==> src/rtl/mux_select_arbiter.sv <==
// Two-requester round-robin arbiter driving the select of a 2:1 data mux.
// Grants are bounded by HOLD_MAX cycles so neither source can starve the other.
module mux_select_arbiter #(
  parameter int HOLD_MAX = 16
) (
  input  logic clk,
  input  logic rst_n,
  input  logic req_a,
  input  logic req_b,
  input  logic rel,
  output logic S,
  gnt_a,
  output logic gnt_b,
  output logic busy
);

  typedef enum logic [1:0] {
    IDLE    = 2'd0,
    GRANT_A = 2'd1,
    GRANT_B = 2'd2
  } state_t;

  localparam logic [7:0] HOLD_LAST = 8'(HOLD_MAX - 1);

  state_t     state_q, state_d;
  logic [7:0] cnt_q, cnt_d;
  logic       last_b_q, last_b_d;
  logic       s_d;
  logic       end_a, end_b;
  logic       enter;

  // Any single end cause is enough; a release coinciding with timeout is one event.
  assign end_a = rel | ~req_a | (cnt_q == HOLD_LAST);
  assign end_b = rel | ~req_b | (cnt_q == HOLD_LAST);

  always_comb begin
    state_d = state_q;
    case (state_q)
      IDLE: begin
        if (req_a && req_b)
          state_d = last_b_q ? GRANT_A : GRANT_B;
        else if (req_a)
          state_d = GRANT_A;
        else if (req_b)
          state_d = GRANT_B;
      end
      GRANT_A: if (end_a) state_d = req_b ? GRANT_B : IDLE;
      GRANT_B: if (end_b) state_d = req_a ? GRANT_A : IDLE;
      default: state_d = IDLE;
    endcase
  end

  // Every move into a grant state is an entry: restart the hold count, record owner.
  always_comb begin
    enter    = (state_d != state_q) && (state_d != IDLE);
    cnt_d    = cnt_q;
    last_b_d = last_b_q;
    s_d      = S;
    if (enter) begin
      cnt_d    = 8'd0;
      last_b_d = (state_d == GRANT_B);
    end else if ((state_q != IDLE) && (cnt_q != HOLD_LAST)) begin
      cnt_d = cnt_q + 8'd1;
    end
    if (state_d == GRANT_A)
      s_d = 1'b0;
    else if (state_d == GRANT_B)
      s_d = 1'b1;
  end

  always_ff @(posedge clk or negedge rst_n) begin
    if (!rst_n) begin
      state_q  <= IDLE;
      cnt_q    <= 8'd0;
      last_b_q <= 1'b1;
      S        <= 1'b0;
      gnt_a    <= 1'b0;
      gnt_b    <= 1'b0;
      busy     <= 1'b0;
    end else begin
      state_q  <= state_d;
      cnt_q    <= cnt_d;
      last_b_q <= last_b_d;
      S        <= s_d;
      gnt_a    <= (state_d == GRANT_A);
      gnt_b    <= (state_d == GRANT_B);
      busy     <= (state_d != IDLE);
    end
  end

endmodule

==> config.mk <==
export PLATFORM = asap7
export DESIGN_NAME = mux_select_arbiter
export DESIGN_NICKNAME = d
export VERILOG_FILES = /design/src/rtl/mux_select_arbiter.sv
export SDC_FILE = /design/constraint.sdc
export NUM_CORES = 1
export LEC_CHECK = 0
export ABC_AREA = 1
export BUFFER_PORTS_ARGS = -buffer_cell BUFx2_ASAP7_75t_R
export CAP_MARGIN = 20
export CELL_PAD_IN_SITES_DETAIL_PLACEMENT = 2
export CELL_PAD_IN_SITES_GLOBAL_PLACEMENT = 2
export CORE_UTILIZATION = 25
export CORNER = BC
export DETAILED_ROUTE_END_ITERATION = 8
export GPL_TIMING_DRIVEN = 0
export PLACE_DENSITY_LB_ADDON = 0.08
export REMOVE_ABC_BUFFERS = 1
export SYNTH_ARGS = -nofsm -noshare
export SYNTH_HDL_FRONTEND = slang
export SYNTH_SLANG_ARGS = --single-unit
==> constraint.sdc <==
# times in ps, capacitances in fF
create_clock -name clk -period 200 [get_ports clk]
set_input_delay 20 -clock clk [delete_from_list [all_inputs] [get_ports clk]]
set_output_delay 20 -clock clk [all_outputs]
set_load 1 [all_outputs]
==> summary.md, run 1 <==
| Metric | Value |
|---|---|
| First-pass iteration count of the detailed router | `2` |
| Core Box Area | `around 47 sq um` |
| Ratio of final minimum period to clock period | `roughly 94%` |
| M2 GRT Util | `approximately 8.6%` |
| FF-to-FF End | `last_b_q` |
| Fraction of the mapped netlist area in adder cells | `0%` |
| Minimum period implied by the final worst setup slack | `~190 ps` |
| Setup repair after global routing missed its margin | `false` |
| Placer congestion estimate | `0.490` |
| Die Span Y | `a little under 9 um` |
| Post-synthesis xor/xnor area fraction | `under 10%` |
| Largest stage delay on the critical path | `around 58 ps` |
| Class of the most critical setup path | `flip-flop to flip-flop` |
| Initial DRC count | `8` |
| Final-report setup violation count | `0` |
| Class of the worst hold path | `input port to asynchronous set/reset pin` |
| Highest achievable clock rate | `around 5.3 GHz` |
| FF-to-FF setup slack | `between 10 and 15 ps` |
| Critical Path Source Type | `flip-flop` |
| Largest net degree at the start of global routing | `14` |
| Fraction of final layout cells sized beyond drive strength 1 | `26.8%` |
| Synth async-reset ratio | `100%` |
| Hold Vio Cnt, Final | `0` |
| Start point of the critical path | `cnt_q[4]` |
| Synth top area share | `just over 40%` |
| Initial cell density of the core | `approximately 26%` |
| Ratio of routed vias to standard cells | `4.57` |
| Total power draw | `0.458 mW` |
| Clock sinks | `13` |
| Count of buffers from port buffering | `8` |
| GRT M4 Usage | `between 1 and 1.5%` |
| Total half-perimeter wirelength after legalization and detailed placement | `around 170 um` |
| Headroom to the max-slew limit | `84.0%` |
| CTS tree | `done` |
| Routed length per instance | `approximately 1.2 um` |
| Maximum ir drop on the vdd rail | `between 3 and 4 mV` |
| Total power density per cell area | `between 30000 and 40000 nW/um^2` |
| Cell-by-cell trace of the critical path | `AND2x2 > NAND2x1 > OAI21x1 > AOI21x1 > NAND2x2 > OAI21x1` |
| Bufs and invs on worst path | `0` |
| Resized Gates After CTS | `0` |
| Post-synthesis simple-gate area fraction | `between 30% and 40%` |
| Overall die area | `80.2 sq um` |
| Number of nets in the finished design | `~120` |
| Status | `complete, no violations` |
| Number of core rows | `25` |
| Number of top-level pins | `9` |
| Measured slew at the worst slew-check pin | `slightly above 50 ps` |
| Worst EP required | `218 ps` |
| Clock transition at the register clock pins on the worst setup and hold paths after CTS | `about 19 ps` |
| Flip-flop and latch count after synthesis | `13` |
| Total negative slack for setup checks | `0 ps` |
| Residual overflow from global routing | `0` |
| Crit path max fanout | `9` |
| Yosys top cell by area | `DFFASRHQNx1` |
| Largest buffer count on any clock path | `2` |
| Area of the mapped netlist | `about 12 sq um` |
| Main combinational cell family by area after synthesis | `simple AND/OR/NAND/NOR gates` |
| Standard cell with the maximum stage delay on the critical path | `DFFASRHQNx1` |
| Number of global-route vias before repair | `around 790` |
| Sequential element share of the synthesized area | `roughly two fifths` |
| Largest cells by area after synthesis | `DFFASRHQNx1 41%, NOR2x1 12%, INVx1 5.8%` |
| Count of different cell masters after synthesis | `19` |
| Number of cells on the worst reg-to-reg path | `6` |
| Synthesized instance count | `87` |
| Most used flip-flop cell after synthesis | `DFFASRHQNx1` |
| Worst-skew pair later-pin latency | `around 31 ps` |
| Number of buffers created by CTS | `3` |
| Static leakage power | `6.62 nW` |
| Number of antenna-violating nets in the routed design | `0` |
| Yosys warning count | `1` |
| H-tree levels | `1` |
| CP Data Arrival Time | `206 ps` |
| Root Driver | `BUFx2` |
| Average cell area after synthesis | `0.139 sq um` |
| GR M3 Demand/Resource | `under 10%` |
| Global route hottest layer | `M2` |
| Global-route wire length before repair | `roughly 360 um` |
| Commonest cells post-synth | `16 x INVx1, 16 x NOR2x1, 13 x DFFASRHQNx1, 8 x NAND2x1, 6 x OAI21x1` |
| Post-Route WL | `201 um` |
| Worst reg2reg path startpoint | `cnt_q[4]` |
| ANT cells | `0` |
| DRC Markers | `0` |
| Cell class contributing the biggest share of worst-path delay | `simple AND/OR/NAND/NOR gates` |
| Max capacitance violation total | `0` |
| Share of the synthesized area in compound gates (AO/OA/AOI/OAI) | `14.4%` |
| Setup skew after layout | `2.23 ps` |
| Total Routing Usage GR | `under 10%` |
| Horizontal extent of the die | `roughly 9 um` |
| CP endpoint kind | `flip-flop` |
| Number of slew-limit violations in the final report | `0` |
| Cell repeated most along the worst path | `OAI21x1` |
| Vias post-DR | `approximately 740` |
| Signed area change from the synthesized netlist to the final layout | `25.6%` |
## routing by layer
layer	up-vias	part of all wire, %	wire (um)
M1	299	-	-
M2	413	46	93
M3	19	44	89
M4	10	4.0	8
M5	0	4.5	9
M6	0	0	0
M7	-	0	0
## sequential cells by signal, indices dropped and copies added, names as in the netlist
signal / cells
busy: 1
cnt_q: 8
gnt_b: 1
last_b_q: 1
S: 1
state_q: 1
## where the power goes
part	leakage (nW)	internal (mW)	switching, mW
clock network	0.359	0.0538	0.0342
registers	1.39	0.119	0.0265
logic	4.87	0.0858	0.139
total	6.62	0.259	0.200
## cell usage in the layout (no fill, tap or decap), types with 2 or more instances in the layout
cell type    netlist  layout
INVx1             16      16
NOR2x1            16      16
DFFASRHQNx1       13      13
TIEHIx1            1      13
BUFx2              0      12
NAND2x1            8       8
OAI21x1            6       6
AOI21x1            5       5
AND2x2             4       4
NAND2x2            3       3
XNOR2x2            3       3
AOI211x1           2       2
OR2x2              2       2
XOR2x2             2       2
## worst max path at each step
stage / to / slack, ps / cells after the start
after floorplan: last_b_q / 27 / 6
after global placement: last_b_q / 13 / 6
after detailed placement: last_b_q / 12 / 6
after CTS: last_b_q / 9 / 6
after global routing: last_b_q / 4 / 6
final: last_b_q / 12 / 6
## per-stage QoR
step	setup slack, ps	util [%]	hold WS (ps)	instance area [sq um]	instances
floorplan	26.7	-	-5.79	12.6	99
global placement	12.9	31.4	24.6	14.7	157
detailed placement	12.3	31.4	24.7	14.7	157
CTS	9.45	32.5	2.04	15.2	162
global route	3.50	32.5	1.67	15.2	162
finish	11.5	32.5	1.72	15.2	162
## logic make-up after synthesis
kind of cell    after synthesis
buf+inv                      16
other cells                   1
flops                        13
compound gates               14
simple gates                 38
xor+xnor                      5
## layout make-up
class                      instances  area [sq um]
fill                             275          31.5
multi-input combinational         57          6.42
sequential                        13          4.93
tap                               50          1.46
inverter                          16         0.700
timing repair buffer               9         0.656
tie                               13         0.569
clock buffer                       4         0.452
## timing repair
action                                  in CTS  in global routing
setup buffers                                0                  0
endpoints found under the hold margin       13                  0
hold buffers                                 1                  0
endpoints found under the setup margin       0                  0
Power figures use the tool's default switching activity.
==> run 2: changes to the inputs <==
==> constraint.sdc (replaced) <==
# times in ps, capacitances in fF
create_clock -name clk -period 192 [get_ports clk]
set_input_delay 19.2 -clock clk [delete_from_list [all_inputs] [get_ports clk]]
set_output_delay 19.2 -clock clk [all_outputs]
set_load 1 [all_outputs]
==> summary.md, run 2 (synthesized netlist as in run 1, its figures left out) <==
| Metric | Value |
|---|---|
| Class of the most critical setup path | `flip-flop to flip-flop` |
| Largest net degree at the start of global routing | `14` |
| Number of buffers created by CTS | `3` |
| Core Box Area | `~47 sq um` |
| Post-route insts no fill | `168` |
| Root Driver | `BUFx2` |
| FF-to-FF End | `last_b_q` |
| Proportion of power drawn by the clock network | `around 18%` |
| Ratio of final minimum period to clock period | `just under 100%` |
| Total power density per cell area | `32400 nW/um^2` |
| Total half-perimeter wirelength after legalization and detailed placement | `167 um` |
| Global-route wire length before repair | `~360 um` |
| Minimum period implied by the final worst setup slack | `between 150 and 200 ps` |
| Signed area change from the synthesized netlist to the final layout | `30.9%` |
| Total Routing Usage GR | `3.70%` |
| Die Span Y | `between 8 and 9 um` |
| Switch share | `a little over two fifths` |
| Number of flip-flops in the largest register | `8` |
| Largest buffer count on any clock path | `2` |
| Measured slew at the worst slew-check pin | `around 44 ps` |
| Number of antenna-violating nets in the routed design | `0` |
| DRC Markers | `0` |
| Worst-skew pair later-pin latency | `between 30 and 40 ps` |
| Status | `complete, no violations` |
| Int Pwr | `just under 0.3 mW` |
| Placed Cells incl. Taps | `roughly 160` |
| Overall die area | `approximately 80 sq um` |
| Maximum ir drop on the vdd rail | `3.87 mV` |
| Number of top-level pins | `9` |
| Number of fill cells in the layout | `277` |
| Worst reg2reg path startpoint | `cnt_q[4]` |
| Clock transition at the register clock pins on the worst setup and hold paths after CTS | `approximately 19 ps` |
| Post-Route WL | `roughly 210 um` |
| CP Data Arrival Time | `~200 ps` |
| Highest achievable clock rate | `approximately 5.4 GHz` |
| Sequential share of power | `between 20% and 30%` |
| CTS tree | `done` |
| Class of the worst hold path | `input port to asynchronous set/reset pin` |
| Pre-CTS setup slack | `between 4 and 5 ps` |
| Share of total power in combinational logic | `between 50 and 60%` |
| Residual overflow from global routing | `0` |
| Clock sinks | `13` |
| Area of all placed cells without fillers | `between 15 and 20 sq um` |
| Area of placed instances | `14.7 sq um` |
| FF-to-FF setup slack | `between 5 and 6 ps` |
| Ratio of routed vias to standard cells | `between 4 and 5` |
| Number of slew-limit violations in the final report | `0` |
| Critical Path Source Type | `flip-flop` |
| Number of core rows | `25` |
| Worst EP required | `roughly 210 ps` |
| CP endpoint kind | `flip-flop` |
| Horizontal extent of the die | `8.95 um` |
| Count of buffers from port buffering | `8` |
| Number of cells on the worst reg-to-reg path | `7` |
| Static leakage power | `approximately 7.5 nW` |
| Initial cell density of the core | `about 26%` |
| Routed length per instance | `around 1.3 um` |
| Final setup slack of the worst path | `5.82 ps` |
| First-pass iteration count of the detailed router | `2` |
| Placer congestion estimate | `0.490` |
| Number of global-route vias before repair | `786` |
| Final-report setup violation count | `0` |
| Initial DRC count | `6` |
| ANT cells | `0` |
| H-tree levels | `1` |
| Switching component of the power | `0.216 mW` |
| Headroom to the max-slew limit | `86.1%` |
| Crit path max fanout | `5` |
| Vias post-DR | `between 700 and 800` |
| Number of nets in the finished design | `~120` |
| Fraction of final layout cells sized beyond drive strength 1 | `approximately 31%` |
| Max capacitance violation total | `0` |
| Top register by number of flip-flops | `cnt_q` |
| Hold Vio Cnt, Final | `0` |
| Leading cell types in the layout, fill and taps excluded | `16 x INVx1, 16 x NOR2x1, 13 x DFFASRHQNx1, 13 x TIEHIx1, 12 x BUFx2` |
| Setup skew after layout | `about 2.2 ps` |
-- run 2: area by class of cell --
type / instances / area, sq um / area share [%]
Sequential cell: 13 / 4.93 / 31.2
Timing Repair Buffer: 15 / 1.30 / 8.20
Tie cell: 13 / 0.569 / 3.59
Tap cell: 50 / 1.46 / 9.22
Inverter: 16 / 0.700 / 4.42
Clock buffer: 4 / 0.452 / 2.86
Multi-Input combinational cell: 57 / 6.42 / 40.6
-- run 2: metrics by stage --
stage	util, %	power, mW	setup TNS [ps]	hold slack [ps]
2_1_floorplan	-	0.347	0	-6.59
3_3_place_gp	31.4	0.391	0	23.8
3_5_place_dp	31.4	0.393	0	23.9
4_1_cts	32.5	0.486	0	1.24
5_1_grt	33.9	0.536	-5.79	0.871
6_report	33.9	0.512	0	1.01
-- run 2: how the worst max path moves through the flow --
stage                  start        to  cells after the start  slack, ps
global route        cnt_q[4]  last_b_q                      7         -2
global placement    cnt_q[4]  last_b_q                      6          5
finish              cnt_q[4]  last_b_q                      7          6
CTS                 cnt_q[4]  last_b_q                      6          1
detailed placement  cnt_q[4]  last_b_q                      6          4
floorplan           cnt_q[4]  last_b_q                      6         19
-- run 2: power groups by stage --
stage	clock network [mW]	logic, mW	registers, mW
2_1_floorplan	0	0.194	0.152
5_1_grt	0.0964	0.285	0.154
4_1_cts	0.0941	0.239	0.152
6_report	0.0919	0.268	0.152
3_3_place_gp	0	0.237	0.155
3_5_place_dp	0	0.238	0.155
-- run 2: critical path, cell delays in order, from the launching register on --
cell	delay, ps
DFFASRHQNx1	55
AND2x2	22
NAND2x1	16
OAI21x1	14
AOI21x1	25
NAND2x2	12
BUFx6f	17
OAI21x1	9
-- run 2: timing repair --
item / in CTS / in global routing
setup buffers: 0 / 6
hold buffers: 1 / 0
hold endpoints to repair: 13 / 0
endpoints found under the setup margin: 0 / 9
resized for setup: 0 / 0
-- run 2: layer usage --
metal | GRT usage (%) | part of all wire (%) | vias to the layer above | wire (um)
M1 | - | - | 311 | -
M2 | 8.59 | 46 | 429 | 97
M3 | 6.50 | 46 | 16 | 97
M4 | 1.21 | 3.8 | 10 | 8
M5 | 1.92 | 4.2 | 0 | 9
M6 | 0 | 0 | 0 | 0
M7 | 0 | 0 | - | 0
==> run 3: changes to the inputs <==
--- a/config.mk
+++ b/config.mk
@@ -5,7 +5,7 @@
 export SDC_FILE = /design/constraint.sdc
 export NUM_CORES = 1
 export LEC_CHECK = 0
-export ABC_AREA = 1
+export ABC_AREA = 0
 export BUFFER_PORTS_ARGS = -buffer_cell BUFx2_ASAP7_75t_R
 export CAP_MARGIN = 20
 export CELL_PAD_IN_SITES_DETAIL_PLACEMENT = 2
==> constraint.sdc (replaced) <==
# times in ps, capacitances in fF
create_clock -name clk -period 200 [get_ports clk]
set_input_delay 20 -clock clk [delete_from_list [all_inputs] [get_ports clk]]
set_output_delay 20 -clock clk [all_outputs]
set_load 1 [all_outputs]
==> summary.md, run 3 <==
| Metric | Value |
|---|---|
| Commonest cells post-synth | `13 x DFFASRHQNx1, 8 x INVx1, 8 x NAND2x1, 6 x AND3x1, 5 x OA21x2` |
| Most used flip-flop cell after synthesis | `DFFASRHQNx1` |
| First-pass iteration count of the detailed router | `2` |
| Worst-skew pair later-pin latency | `33 ps` |
| Yosys top cell by area | `DFFASRHQNx1` |
| Sequential share of power | `31.4%` |
| Overall die area | `76.0 sq um` |
| CTS tree | `done` |
| Post-Route WL | `around 240 um` |
| Hold Vio Cnt, Final | `1` |
| Residual overflow from global routing | `0` |
| Horizontal extent of the die | `a little under 9 um` |
| Count of different cell masters after synthesis | `29` |
| Placer congestion estimate | `roughly 0.48` |
| H-tree levels | `1` |
| Ratio of final minimum period to clock period | `a little over nine tenths` |
| Switching component of the power | `0.184 mW` |
| Total power draw | `~0.45 mW` |
| Yosys warning count | `1` |
| Number of core rows | `24` |
| Class of the most critical setup path | `flip-flop to flip-flop` |
| Flip-flop and latch count after synthesis | `13` |
| Worst EP required | `222 ps` |
| Proportion of power drawn by the clock network | `between 10 and 15%` |
| Leading cell type by number of instances after synthesis | `DFFASRHQNx1` |
| Largest buffer count on any clock path | `2` |
| Vias post-DR | `between 700 and 800` |
| Total area of multi-input combinational cells | `6.01 sq um` |
| Headroom to the max-slew limit | `85.4%` |
| Status | `finished, violations left` |
| Top register by number of flip-flops | `cnt_q` |
| Number of global-route vias before repair | `just under 800` |
| Final-report setup violation count | `0` |
| Number of fill cells in the layout | `between 200 and 300` |
| Sequential element share of the synthesized area | `between 40% and 50%` |
| Start point of the critical path | `cnt_q[2]` |
| Initial DRC count | `20` |
| Core Box Area | `43.0 sq um` |
| Root Driver | `BUFx2` |
| Fraction of final layout cells sized beyond drive strength 1 | `between 40% and 50%` |
| Signed area change from the synthesized netlist to the final layout | `31.3%` |
| Synthesized instance count | `a little under 80` |
| Worst reg2reg path startpoint | `cnt_q[2]` |
| Total half-perimeter wirelength after legalization and detailed placement | `around 170 um` |
| Max capacitance violation total | `0` |
| Share of total power in combinational logic | `54.6%` |
| Highest achievable clock rate | `roughly 5 GHz` |
| Ratio of routed vias to standard cells | `about 5` |
| Clock transition at the register clock pins on the worst setup and hold paths after CTS | `21 ps` |
| Class of the worst hold path | `input port to asynchronous set/reset pin` |
| Synth top area share | `43.7%` |
| Count of buffers from port buffering | `8` |
| Worst hold margin | `-0.140 ps` |
| Failing checks | `negative hold slack` |
| Number of slew-limit violations in the final report | `0` |
| Total Routing Usage GR | `a little over 4%` |
| Maximum ir drop on the vdd rail | `3.37 mV` |
| Setup skew after layout | `around 3.5 ps` |
| Number of nets in the finished design | `between 100 and 150` |
| Critical Path Source Type | `flip-flop` |
| Largest cells by area after synthesis | `DFFASRHQNx1 44%, NAND2x1 6.2%, AND3x1 4.7%` |
| Total power density per cell area | `30500 nW/um^2` |
| Number of buffers created by CTS | `3` |
| DRC Markers | `0` |
| Final setup slack of the worst path | `around 3.7 ps` |
| Average cell area after synthesis | `about 0.15 sq um` |
| CP Data Arrival Time | `between 200 and 250 ps` |
| CP endpoint kind | `flip-flop` |
| Largest net degree at the start of global routing | `14` |
| Clock sinks | `13` |
| Area of the mapped netlist | `around 11 sq um` |
| Measured slew at the worst slew-check pin | `46.6 ps` |
| Crit path max fanout | `6` |
| Switch share | `approximately two fifths` |
| Routed length per instance | `1.54 um` |
| Synth async-reset ratio | `between 90% and 100%` |
| Die Span Y | `roughly 8.7 um` |
| Leading cell types in the layout, fill and taps excluded | `13 x DFFASRHQNx1, 13 x TIEHIx1, 13 x BUFx2, 8 x INVx1` |
| Number of top-level pins | `9` |
| Static leakage power | `roughly 7.5 nW` |
| Number of antenna-violating nets in the routed design | `0` |
| Int Pwr | `between 0.2 and 0.3 mW` |
| Register Area | `roughly 4.9 sq um` |
| Post-layout utilization of the core | `34.4%` |
| ANT cells | `0` |
| Global-route wire length before repair | `381 um` |
| Initial cell density of the core | `between 20% and 30%` |
| Number of flip-flops in the largest register | `8` |
| Pre-CTS setup slack | `-9.68 ps` |
| Minimum period implied by the final worst setup slack | `slightly below 200 ps` |
[run 3: cell types whose count changed in the layout (fill, tap and decap cells not counted), sizes merged, moves of 6 or more]
cell,delta
NOR2,-13
OR3,+6
AND3,+6
INV,-8
[run 3: area by class of cell]
class / count / share of cell area (%)
Inverter: 8 / 2.36
Sequential cell: 13 / 33.3
Multi-Input combinational cell: 54 / 40.6
Tap cell: 48 / 9.45
Timing Repair Buffer: 16 / 8.56
Clock buffer: 4 / 1.97
Tie cell: 13 / 3.84
[run 3: kinds of logic after synthesis]
group	synth area share (%)
buffers and inverters	3.75
AND/OR/NAND/NOR	31.9
XOR/XNOR	4.26
AO/OA/AOI/OAI	16.0
other	0.388
flip-flops	43.7
[run 3: path summary, 6_finish.rpt]
check | end | slack, ps | depth (start not counted)
min in group clk | gnt_b | 8 | 3
max in group asynchronous | last_b_q | 171 | 2
worst max-delay path | cnt_q[7] | 4 | 5
worst min register to register | last_b_q | 42 | 1
worst max register to register | cnt_q[7] | 4 | 5
worst min-delay path | cnt_q[2] | -0.1 | 2
[run 3: power groups by stage]
stage          Sequential, mW  Combinational [mW]  Clock [mW]
2_1_floorplan           0.148               0.172           0
5_1_grt                 0.144               0.261      0.0658
4_1_cts                 0.145               0.236      0.0637
3_3_place_gp            0.153               0.209           0
3_5_place_dp            0.153               0.210           0
6_report                0.142               0.247      0.0631
[run 3: through the flow]
step           instance area, sq um  setup TNS (ps)  cells  hold WS (ps)
2_1_floorplan                  11.7           -2.73     88         -5.79
3_3_place_gp                   13.7           -9.22    144          24.6
3_5_place_dp                   13.7           -9.68    144          24.6
4_1_cts                        14.5               0    153         0.964
5_1_grt                        14.8         -0.0309    156          1.06
6_report                       14.8               0    156        -0.140
[run 3: layer usage]
layer  wire length, um  global-route usage, %  share of wire [%]  up-vias
M7                   0                      0                  0        -
M6                   0                      0                  0        0
M5                   8                   1.74                3.3        0
M4                   7                   1.02                2.9        8
M3                 115                   7.88                 48       17
M2                 110                   9.36                 46      458
M1                   -                      -                  -      315
[run 3: critical path, stage by stage (launching register included)]
cell and delay (ps):
DFFASRHQNx1 47, OR4x2 42, OR4x2 35, OR2x2 18, XOR2x2 23, AND3x2 20
[run 3: repair_timing]
item	in CTS	in global routing
pin swaps	0	2
endpoints found under the setup margin	4	4
setup buffers	4	3
endpoints found under the hold margin	13	0
gates resized for setup	1	1
hold buffers	1	0
